## src/rtl/inst_fetcher.sv

```systemverilog
// Fetch stage: sequential PC generation, single-outstanding imem reads,
// and a small FIFO of {pc, inst} pairs presented to the decoder.
//
// Ports:
//   clk, rst                      clock, synchronous active-high reset
//   imem_valid/ready/addr         instruction read request (one in flight)
//   imem_rvalid/rdata             read response, one per accepted request
//   redirect/redirect_pc          flush FIFO and restart fetch at a new PC
//   if_valid/ready/pc/bits        FIFO head towards the decoder
module inst_fetcher #(
    parameter int                XLEN_P       = 64,
    parameter int                QUEUE_DEPTH  = 4,
    parameter logic [XLEN_P-1:0] RESET_VECTOR = XLEN_P'(64'h8000_0000)
) (
    input  logic              clk,
    input  logic              rst,
    output logic              imem_valid,
    input  logic              imem_ready,
    output logic [XLEN_P-1:0] imem_addr,
    input  logic              imem_rvalid,
    input  logic [31:0]       imem_rdata,
    input  logic              redirect,
    input  logic [XLEN_P-1:0] redirect_pc,
    output logic              if_valid,
    input  logic              if_ready,
    output logic [XLEN_P-1:0] if_pc,
    output logic [31:0]       if_bits
);

    localparam int PTR_W = $clog2(QUEUE_DEPTH);
    localparam int CNT_W = PTR_W + 1;

    typedef enum logic [1:0] {
        S_REQ,
        S_WAIT,
        S_DROP
    } state_t;

    state_t            state;
    state_t            state_next;

    logic [XLEN_P-1:0] fetch_pc;
    logic [XLEN_P-1:0] req_pc;
    logic [XLEN_P-1:0] pc_mem   [QUEUE_DEPTH];
    logic [31:0]       bits_mem [QUEUE_DEPTH];
    logic [PTR_W-1:0]  wr_ptr;
    logic [PTR_W-1:0]  rd_ptr;
    logic [CNT_W-1:0]  count;

    // Set by reset, cleared by the first accepted request afterwards: a
    // response arriving in that window belongs to a pre-reset request.
    logic              rst_stale;

    logic              req_fire;
    logic              push;
    logic              pop;

    // State register
    always_ff @(posedge clk) begin
        if (rst) begin
            state <= S_REQ;
        end else begin
            state <= state_next;
        end
    end

    // Next-state logic
    always_comb begin
        state_next = state;
        unique case (state)
            S_REQ: begin
                if (req_fire) state_next = S_WAIT;
            end
            S_WAIT: begin
                if (imem_rvalid)   state_next = S_REQ;
                else if (redirect) state_next = S_DROP;
            end
            S_DROP: begin
                if (imem_rvalid) state_next = S_REQ;
            end
            default: state_next = S_REQ;
        endcase
    end

    // Output logic. With nothing in flight in REQ, the credit check
    // reduces to count < QUEUE_DEPTH, so a push can never overflow.
    always_comb begin
        imem_valid = 1'b0;
        push       = 1'b0;
        unique case (state)
            S_REQ:   imem_valid = !rst && !redirect &&
                                  (count < CNT_W'(QUEUE_DEPTH));
            S_WAIT:  push = imem_rvalid && !redirect;
            default: ;
        endcase
    end

    assign req_fire  = imem_valid && imem_ready;
    assign pop       = if_valid && if_ready;
    assign imem_addr = fetch_pc;
    assign if_valid  = (count != '0);
    assign if_pc     = if_valid ? pc_mem[rd_ptr]   : '0;
    assign if_bits   = if_valid ? bits_mem[rd_ptr] : '0;

    // PC, pointers and occupancy; redirect wins over push and pop.
    always_ff @(posedge clk) begin
        if (rst) begin
            fetch_pc  <= RESET_VECTOR;
            req_pc    <= '0;
            wr_ptr    <= '0;
            rd_ptr    <= '0;
            count     <= '0;
            rst_stale <= 1'b1;
        end else begin
            if (req_fire) begin
                req_pc    <= fetch_pc;
                fetch_pc  <= fetch_pc + XLEN_P'(4);
                rst_stale <= 1'b0;
            end
            if (redirect) begin
                fetch_pc <= redirect_pc & ~XLEN_P'(3);
                wr_ptr   <= '0;
                rd_ptr   <= '0;
                count    <= '0;
            end else begin
                if (push) wr_ptr <= wr_ptr + PTR_W'(1);
                if (pop)  rd_ptr <= rd_ptr + PTR_W'(1);
                count <= count + CNT_W'(push) - CNT_W'(pop);
            end
        end
    end

    // Storage needs no reset: unoccupied slots are never presented.
    always_ff @(posedge clk) begin
        if (push && !rst) begin
            pc_mem[wr_ptr]   <= req_pc;
            bits_mem[wr_ptr] <= imem_rdata;
        end
    end

    // A response with no request in flight is a bus protocol violation.
    rvalid_in_req: assert property (
        @(posedge clk) disable iff (rst)
        !(state == S_REQ && imem_rvalid && !rst_stale)
    );

endmodule

```

## config.mk

```make
export PLATFORM = asap7
export DESIGN_NAME = inst_fetcher
export DESIGN_NICKNAME = d
export VERILOG_FILES = /design/src/rtl/inst_fetcher.sv
export SDC_FILE = /design/constraint.sdc
export NUM_CORES = 1
export LEC_CHECK = 0
export BUFFER_PORTS_ARGS = -buffer_cell BUFx2_ASAP7_75t_R
export CAP_MARGIN = 20
export CORE_ASPECT_RATIO = 0.6
export CORE_MARGIN = 2
export CORE_UTILIZATION = 60
export CORNER = TC
export CTS_CLUSTER_DIAMETER = 40
export CTS_CLUSTER_SIZE = 24
export DETAILED_ROUTE_END_ITERATION = 12
export HOLD_SLACK_MARGIN = 10.0
export PLACE_DENSITY = 0.82
export SLEW_MARGIN = 10
export SYNTH_ARGS = -nofsm -noshare
export SYNTH_HDL_FRONTEND = slang
export SYNTH_SLANG_ARGS = --single-unit
```

## constraint.sdc

```tcl
# times in ps, capacitances in fF
create_clock -name clk -period 640 [get_ports clk]
set_input_delay 128 -clock clk [delete_from_list [all_inputs] [get_ports clk]]
set_output_delay 128 -clock clk [all_outputs]
set_load 2 [all_outputs]
```

==> summary.txt, run 1 <==
Final layout
  • Sequential cell area: 149.1 um^2
  • # nets final: 2,983
  • Fin cells: 3,061
  • Area of the multi-input gates: 177.0 um^2
  • Ant diodes: 0
  • Layout fillers: 2,898
  • Layout area overhead: 5.887%
  • Fraction of layout cells with a size suffix above 1: 0.3750

Clocking
  • H-Tree Level Count: 1
  • Post-CTS Hold Fix Bufs: 0
  • Clk sink count: 511
  • TritonCTS clock tree: done
  • Root Buffer: BUFx8
  • Clock tree buffer depth: 3
  • Clk slew on worst S/H paths: 19 ps
  • CTS Buf Count: 25
  • Setup repair bufs after CTS: 0
  • Clock latency on the worst-skew pair: 98 ps
  • Resize count post-CTS: 0

Pwr
  • Internal: 1.443 mW
  • Sw Pwr: 0.4736 mW
  • Worst VDD drop: 0.002821 V
  • Sequential share of power: 0.575
  • Pwr Density: 5098 nW/um^2
  • Leak Pwr: 382.5 nW
  • Tot Pwr: 1.917 mW
  • Clk pwr share: 0.302
  • Gate power share: 0.123
  • Sw frac: 0.2470

Setup path
  • Worst Path Class, Setup: register to output port
  • CP max-delay cell: DFFHQNx3
  • Critical Path, Cell by Cell: BUFx10 -> NAND2x1 -> OA211x2 -> OA21x2 -> BUFx2
  • Endpoint class of the critical path: output port
  • Critical path data required time: 512 ps
  • Critical path fanouts, max: 58
  • Startpoint types: register
  • Worst EP arrival: 447 ps
  • Max stage delay on crit path: 146 ps

Global route
  • Vias in the first global route: 22,730
  • Gr ovfl total: 0
  • Largest net degree at the start of global routing: 119
  • First-pass GRT wire length: 12.65 mm
  • Total GRT Usage: 0.1184

STA
  • TNS Setup: 0 ps
  • Max-slew headroom: 0.1815
  • Post-layout min period: 575.0 ps
  • Measured slew at the worst slew-check pin: 261.9 ps
  • Worst Skew: 10.17 ps
  • Fin crit share: 0.8984
  • Max Clk Rate: 1739 MHz
  • Final Max Slew Viols: 0
  • Final setup fails: 0
  • Final hold violations: 0
  • RSZ-0062 raised after global routing: false

Place
  • Placed cells: 3,026
  • Placer Congestion: 0.5924
  • HPWL Detailed: 5.715 mm
  • IO Port Bufs: 257

Synth
  • Mapped cell area: 355.2 um^2
  • Main synth FF type: DFFHQNx1
  • Post-synthesis area per instance: 0.1279 um^2
  • Most frequent cell after synthesis: DFFHQNx1
  • Post-synthesis async set-or-reset flop share: 0
  • Synth cell count leaders: DFFHQNx1, NAND2x1, OA21x2
  • Share of the synthesized area in the top cell type: 0.4195
  • Top cell type by total area after synthesis: DFFHQNx1
  • Synth top area cells: DFFHQNx1, NAND2x1, OA21x2, OA211x2, BUFx2
  • Netlist cell types: 37
  • Yosys reg bits: 511
  • Syn. warnings: 1
  • Post-Syn Instances: 2,776
  • Register area share after synthesis: 0.4195

Drt
  • DR DRC count: 0
  • Final wirelength: 8.357 mm
  • DR pass1 iterations: 4
  • DR iter-0 viols: 812
  • Antenna-violating nets left: 0
  • Avg WL per Cell: 2.730 um
  • Vias per Instance: 8.409
  • Vias: 25,740

Die
  • Initial Util: 0.6087
  • Core Box Area: 583.5 um^2
  • Std cell rows: 69
  • Die X-Extent: 35.41 um
  • Die outline height: 22.85 um
  • I/O pin total: 264
  • DIE AREA: 808.9 um^2

Min path
  • Hold Crit Class: primary input to register

Run status
  • Status: completed

Flow run
  • Max-cap violation count: 0
-- registers in the layout, indices dropped and copies added (netlist names), named ones only --
register   flops
pc_mem       248
bits_mem     128
imem_addr     62
req_pc        62
count          3
rd_ptr         2
state          2
wr_ptr         2
-- critical path, delay by kind of cell (launching register included) --
family / cells / cell delay (ps)
flip-flops: 1 / 146
buffers and inverters: 2 / 89
AO/OA/AOI/OAI: 2 / 65
AND/OR/NAND/NOR: 1 / 15
-- final cells by class --
type | instances | share of cell area
Sequential cell | 511 | 0.3964
Tie cell | 4 | 0.0004652
Clock inverter | 1 | 0.001086
Clock buffer | 34 | 0.02190
Timing Repair Buffer | 305 | 0.06408
Multi-Input combinational cell | 1759 | 0.4707
Inverter | 274 | 0.03195
Tap cell | 173 | 0.01341
-- metrics by stage --
stage          hold slack (ps)  instance area [um^2]  utilization  setup slack (ps)
2_1_floorplan            53.46                 355.3            -             236.7
3_3_place_gp             54.43                 367.4       0.6297             77.25
3_5_place_dp             54.93                 367.4       0.6297             75.90
4_1_cts                  48.77                 376.1       0.6445             78.44
5_1_grt                  48.86                 376.1       0.6445             56.63
6_report                 53.38                 376.1       0.6445             64.99
-- power groups by stage --
stage	registers (mW)	clock network, mW	logic, mW
3_3_place_gp	1.13	0	0.230
5_1_grt	1.10	0.606	0.247
6_report	1.10	0.580	0.236
4_1_cts	1.10	0.581	0.235
3_5_place_dp	1.13	0	0.234
2_1_floorplan	1.12	0	0.196
-- logic make-up (layout without fill, tap and decap cells) --
logic type | after synthesis | in the layout | share of synthesized area
fa+ha+maj | 1 | 1 | 0.0005747
xor+xnor | 12 | 12 | 0.005501
compound gates | 913 | 913 | 0.2822
other cells | 1 | 4 | 0.0001232
simple gates | 833 | 833 | 0.2101
buf+inv | 505 | 614 | 0.08190
flops | 511 | 511 | 0.4195
-- layout by cell type, fill, tap and decap left out, drive strengths merged, types with 11 or more instances in the layout --
cell and n:
INV 274, OA21 349, OR4 43, AOI21 140, BUF 339, AO32 35
AO22 11, OA211 240, AO21 104, AND4 11, NAND2 442, OR3 27
OR5 13, AND2 124, AND3 75, DFFHQN 511, AOI211 14, NOR2 81
-- per-layer routing --
layer | share of wire | track usage | routed length [um]
M6 | 0 | 0 | 0
M3 | 0.45 | 0.2263 | 3782
M2 | 0.37 | 0.2872 | 3128
M7 | 0 | 0 | 0
M5 | 0.034 | 0.02318 | 286
M4 | 0.14 | 0.04064 | 1160
-- worst paths after layout --
path                                      from            end  slack, ps  depth (start not counted)
worst max-delay path                  register      if_pc[26]         65                          5
worst min-delay path            redirect_pc[2]   imem_addr[2]         53                          3
worst min register to register   pc_mem[1][44]  pc_mem[1][44]         54                          1
worst max register to register        state[0]  pc_mem[1][28]        203                          7
Power figures use the tool's default switching activity.
==> run 2, diff against run 1 <==
==> constraint.sdc (replaced) <==
# times in ps, capacitances in fF
create_clock -name clk -period 540 [get_ports clk]
set_input_delay 108 -clock clk [delete_from_list [all_inputs] [get_ports clk]]
set_output_delay 108 -clock clk [all_outputs]
set_load 2 [all_outputs]
==> summary.txt, run 2 (synthesis results as in run 1) <==
Final layout
  • Final core occ: 0.6451 (about the same)
  • Regs by FF count: pc_mem (248), bits_mem (128)
  • Fraction of layout cells with a size suffix above 1: 0.3752 (about the same)
  • Reg with most FFs: pc_mem
  • Commonest non-fill, non-tap cell in the layout: DFFHQNx1
  • Ant diodes: 0 (unchanged)
  • Max FFs per register: 248 (unchanged)
  • Fin cells: 3,062 (+0.033%)
  • # nets final: 2,984 (+0.034%)
  • Layout area overhead: 5.977% (about the same)
  • Layout fillers: 2,919 (+0.72%)
  • Area of the multi-input gates: 177.0 um^2 (unchanged)
  • Sequential cell area: 149.1 um^2 (unchanged)
  • Most frequent cells in the layout: DFFHQNx1, NAND2x1, OA21x2

Global route
  • Largest net degree at the start of global routing: 132 (+11%)
  • Total GRT Usage: 0.1176 (-0.0007561)
  • Vias in the first global route: 22,570 (-0.74%)
  • First-pass GRT wire length: 12.56 mm (-0.72%)
  • Gr ovfl total: 0 (unchanged)

STA
  • TNS Setup: 0 ps (unchanged)
  • RSZ-0062 raised after global routing: false
  • Post-layout min period: 519.9 ps
  • Max-slew headroom: 0.08701 (-0.09448)
  • Final hold violations: 0 (unchanged)
  • Measured slew at the worst slew-check pin: 292.2 ps (+30.23 ps)
  • Final setup fails: 0 (unchanged)
  • Fin crit share: 0.9628
  • Max Clk Rate: 1923 MHz
  • Worst Skew: 11.82 ps (+1.646 ps)
  • Final Max Slew Viols: 0 (unchanged)

Setup path
  • Worst Path Class, Setup: register to output port
  • Worst EP arrival: 412 ps (-35 ps)
  • Critical path data required time: 432 ps (-80 ps)
  • Endpoint class of the critical path: output port
  • Critical path fanouts, max: 95 (+64%)
  • Startpoint types: register

Place
  • Placed cells: 3,020 (-0.20%)
  • IO Port Bufs: 257 (unchanged)
  • Placer Congestion: 0.5938 (+0.24%)
  • HPWL Detailed: 5.665 mm (-0.87%)

Clocking
  • Clock tree buffer depth: 3 (unchanged)
  • TritonCTS clock tree: done
  • CTS Buf Count: 25 (unchanged)
  • Setup repair bufs after CTS: 0 (unchanged)
  • Clk sink count: 511 (unchanged)
  • Clock latency on the worst-skew pair: 99 ps (+2 ps)
  • Resize count post-CTS: 0 (unchanged)
  • H-Tree Level Count: 1 (unchanged)
  • Post-CTS Hold Fix Bufs: 0 (unchanged)
  • Clk slew on worst S/H paths: 20 ps (+2 ps)
  • Root Buffer: BUFx8

Die
  • Die X-Extent: 35.41 um (unchanged)
  • I/O pin total: 264 (unchanged)
  • Initial Util: 0.6087 (unchanged)
  • Std cell rows: 69 (unchanged)
  • DIE AREA: 808.9 um^2 (unchanged)
  • Die outline height: 22.85 um (unchanged)
  • Core Box Area: 583.5 um^2 (unchanged)

Min path
  • Hold Crit Class: primary input to register

Drt
  • DR iter-0 viols: 730 (-10%)
  • DR DRC count: 0 (unchanged)
  • WL M4: 1.215 mm (+4.7%)
  • Vias per Instance: 8.401 (about the same)
  • DRT M2 WL: 3.065 mm (-2.0%)
  • Antenna-violating nets left: 0 (unchanged)
  • Avg WL per Cell: 2.721 um (-0.32%)
  • DR pass1 iterations: 4 (unchanged)
  • Final wirelength: 8.333 mm (-0.29%)
  • Vias: 25,720 (-0.058%)
  • WL M3: 3.807 mm (+0.66%)

Pwr
  • Pwr Density: 6037 nW/um^2 (+18%)
  • Tot Pwr: 2.272 mW (+19%)
  • Leak Pwr: 383.6 nW (+0.27%)
  • Worst VDD drop: 0.002912 V (+3.2%)

Run status
  • Status: completed

Flow run
  • Max-cap violation count: 0 (unchanged)
run 2: worst paths after layout:
kind                   from         endpoint  slack [ps]  cells after the start
min          imem_rdata[19]  bits_mem[0][19]          32                      2
min reg2reg   pc_mem[1][26]    pc_mem[1][26]          54                      1
max reg2reg        state[0]    pc_mem[1][35]         103                      6
max                register      if_bits[24]          20                      5
run 2: area by class of cell:
class	instances	share of cell area
multi-input combinational	1759	0.4703
sequential	511	0.3960
timing repair buffer	306	0.06488
inverter	274	0.03192
clock buffer	34	0.02189
tap	173	0.01340
clock inverter	1	0.001085
tie	4	0.0004648
run 2: critical path, cell delays in order, from the launching register on:
cell and delay [ps]:
DFFHQNx3 70, BUFx6f 30, BUFx10 45, OA211x2 67, OA21x2 25, BUFx2 22
run 2: through the flow:
step                setup slack, ps  hold WS, ps  cell area, um^2
global route                  21.21        28.04            376.4
finish                        20.08        31.73            376.4
global placement              67.73        54.45            367.1
floorplan                     156.7        53.46            355.3
CTS                           40.25        28.79            375.7
detailed placement            58.07        54.93            367.1
run 2: power breakdown:
| part | internal [mW] | total, mW | switching [mW] |
|---|---|---|---|
| combinational | 0.164 | 0.279 | 0.114 |
| clock | 0.318 | 0.689 | 0.371 |
| sequential | 1.23 | 1.30 | 0.0782 |
| total | 1.71 | 2.27 | 0.563 |
run 2: per-layer routing:
| layer | track usage | up-vias | share of wire |
|---|---|---|---|
| M1 | - | 9568 | - |
| M2 | 0.2869 | 13830 | 0.37 |
| M3 | 0.2250 | 2051 | 0.46 |
| M4 | 0.04223 | 275 | 0.15 |
| M5 | 0.01911 | 4 | 0.029 |
| M6 | 0 | 0 | 0.00024 |
| M7 | 0 | - | 0 |
==> run 3, diff against run 2 <==
--- a/config.mk
+++ b/config.mk
@@ -14,6 +14,7 @@
 export CTS_CLUSTER_DIAMETER = 40
 export CTS_CLUSTER_SIZE = 24
 export DETAILED_ROUTE_END_ITERATION = 12
+export GPL_TIMING_DRIVEN = 0
 export HOLD_SLACK_MARGIN = 10.0
 export PLACE_DENSITY = 0.82
 export SLEW_MARGIN = 10
==> summary.txt, run 3 (synthesis results as in run 1) <==
Pwr
  • Worst VDD drop: 0.003478 V (+19%)
  • Tot Pwr: 2.271 mW (about the same)
  • Leak Pwr: 398.2 nW (+3.8%)
  • Pwr Density: 5867 nW/um^2 (-2.8%)

STA
  • Max-slew headroom: 0.6668 (+0.5798)
  • Measured slew at the worst slew-check pin: 106.6 ps (-185.5 ps)
  • Final hold violations: 0 (unchanged)
  • Max Clk Rate: 1985 MHz (+3.2%)
  • RSZ-0062 raised after global routing: false
  • Worst Skew: 10.77 ps (-1.049 ps)
  • Final WS setup: 36.13 ps (+16.05 ps)
  • Final Max Slew Viols: 0 (unchanged)
  • Final setup fails: 0 (unchanged)
  • TNS Setup: 0 ps (unchanged)
  • Min Hold Slack: 32.65 ps (+0.9216 ps)
  • Fin crit share: 0.9331 (-0.02973)
  • Post-layout min period: 503.9 ps (-16.05 ps)

Place
  • HPWL Detailed: 7.460 mm (+32%)
  • Placer Congestion: 0.6284 (+5.8%)
  • IO Port Bufs: 256 (-0.39%)
  • Dpl ws: 90.03 ps (+31.96 ps)
  • Cell area after placement: 379.0 um^2 (+3.2%)

Clocking
  • Clock tree buffer depth: 3 (unchanged)
  • Clk slew on worst S/H paths: 19 ps (about the same)
  • Resize count post-CTS: 0 (unchanged)
  • Setup repair bufs after CTS: 0 (unchanged)
  • H-Tree Level Count: 1 (unchanged)
  • Clk sink count: 511 (unchanged)
  • Root Buffer: BUFx8
  • CTS Buf Count: 25 (unchanged)
  • TritonCTS clock tree: done
  • Post-CTS Hold Fix Bufs: 0 (unchanged)
  • Clock latency on the worst-skew pair: 98 ps (about the same)

Drt
  • Vias per Instance: 8.632 (+2.7%)
  • DR iter-0 viols: 645 (-12%)
  • Antenna-violating nets left: 0 (unchanged)
  • Avg WL per Cell: 3.020 um (+11%)
  • DR DRC count: 0 (unchanged)
  • Vias: 27,920 (+8.5%)
  • DR pass1 iterations: 4 (unchanged)
  • Final wirelength: 9.767 mm (+17%)

Setup path
  • Endpoint class of the critical path: output port
  • Critical path data required time: 432 ps (about the same)
  • Startpoint types: register
  • R2R setup slack: 142 ps (+38 ps)
  • Critical path fanouts, max: 10 (-89%)
  • RR Endpoint: bits_mem[1][16]
  • R2R cell count: 9 (+3)
  • Worst EP arrival: 396 ps (-16 ps)
  • Worst Path Class, Setup: register to output port
  • Reg2reg start: state[0]

Die
  • DIE AREA: 808.9 um^2 (unchanged)
  • I/O pin total: 264 (unchanged)
  • Die X-Extent: 35.41 um (unchanged)
  • Core Box Area: 583.5 um^2 (unchanged)
  • Initial Util: 0.6087 (unchanged)
  • Die outline height: 22.85 um (unchanged)
  • Std cell rows: 69 (unchanged)

Global route
  • First-pass GRT wire length: 14.21 mm (+13%)
  • Vias in the first global route: 24,260 (+7.5%)
  • Total GRT Usage: 0.1370 (+0.01939)
  • Gr ovfl total: 0 (unchanged)
  • Largest net degree at the start of global routing: 25 (-81%)

Min path
  • Hold path endpoint: imem_addr[2]
  • Hold Crit Class: primary input to register
  • Hold path depth: 3 (+1)
  • Hold Startpoint: redirect_pc[2]

Final layout
  • Sequential cell area: 149.0 um^2 (about the same)
  • Regs by FF count: pc_mem (248), bits_mem (128)
  • Max FFs per register: 248 (unchanged)
  • Fraction of layout cells with a size suffix above 1: 0.4087 (+0.03347)
  • Ant diodes: 0 (unchanged)
  • Layout area overhead: 8.961%
  • Reg with most FFs: pc_mem
  • Commonest non-fill, non-tap cell in the layout: DFFHQNx1
  • # nets final: 3,165 (+6.1%)
  • Area of the multi-input gates: 177.0 um^2 (unchanged)
  • Most frequent cells in the layout: DFFHQNx1, BUFx2, NAND2x1
  • Layout fillers: 2,921 (+0.069%)
  • Design area: 387.0 um^2 (+2.8%)

Run status
  • Status: completed

Flow run
  • Max-cap violation count: 0 (unchanged)
-- run 3: final cells by class --
| class | instances | area share |
|---|---|---|
| Tap cell | 173 | 0.01304 |
| Buffer | 231 | 0.04419 |
| Tie cell | 4 | 0.0004521 |
| Inverter | 274 | 0.03097 |
| Sequential cell | 511 | 0.3850 |
| Multi-Input combinational cell | 1759 | 0.4574 |
| Clock buffer | 25 | 0.01959 |
| Timing Repair Buffer | 256 | 0.04822 |
| Clock inverter | 1 | 0.001055 |
-- run 3: worst max path at each step --
stage | start | endpoint | slack (ps) | cells past startpoint
finish | count[2] | if_pc[62] | 36 | 5
global route | count[2] | if_pc[62] | 27 | 5
CTS | count[2] | if_pc[62] | 41 | 5
detailed placement | redirect | pc_mem[3][62] | 90 | 9
global placement | redirect | pc_mem[3][62] | 94 | 9
floorplan | redirect | count[2] | 157 | 10
-- run 3: power by group --
part	internal (mW)	switching, mW	total, mW	leakage [nW]
Clock	0.302	0.368	0.670	12.3
Combinational	0.169	0.128	0.298	274
Sequential	1.23	0.0762	1.30	112
-- run 3: through the flow --
step                cells  utilization
floorplan            2779            -
global placement     3208       0.6496
detailed placement   3208       0.6496
CTS                  3234       0.6632
global route         3234       0.6632
finish               3234       0.6632
-- run 3: critical path, stage by stage, from the launching register on --
cell	delay, ps
DFFHQNx1	70
NAND3x1	64
BUFx2	55
BUFx2	47
OA21x2	31
BUFx2	22
-- run 3: layer usage --
metal	vias to the layer above	global-route usage	routed length [um]
M2	14940	0.3325	3471
M4	314	0.06560	1761
M1	9922	-	-
M7	-	0	0
M5	14	0.02488	307
M6	0	0.0008972	12
M3	2723	0.2487	4214
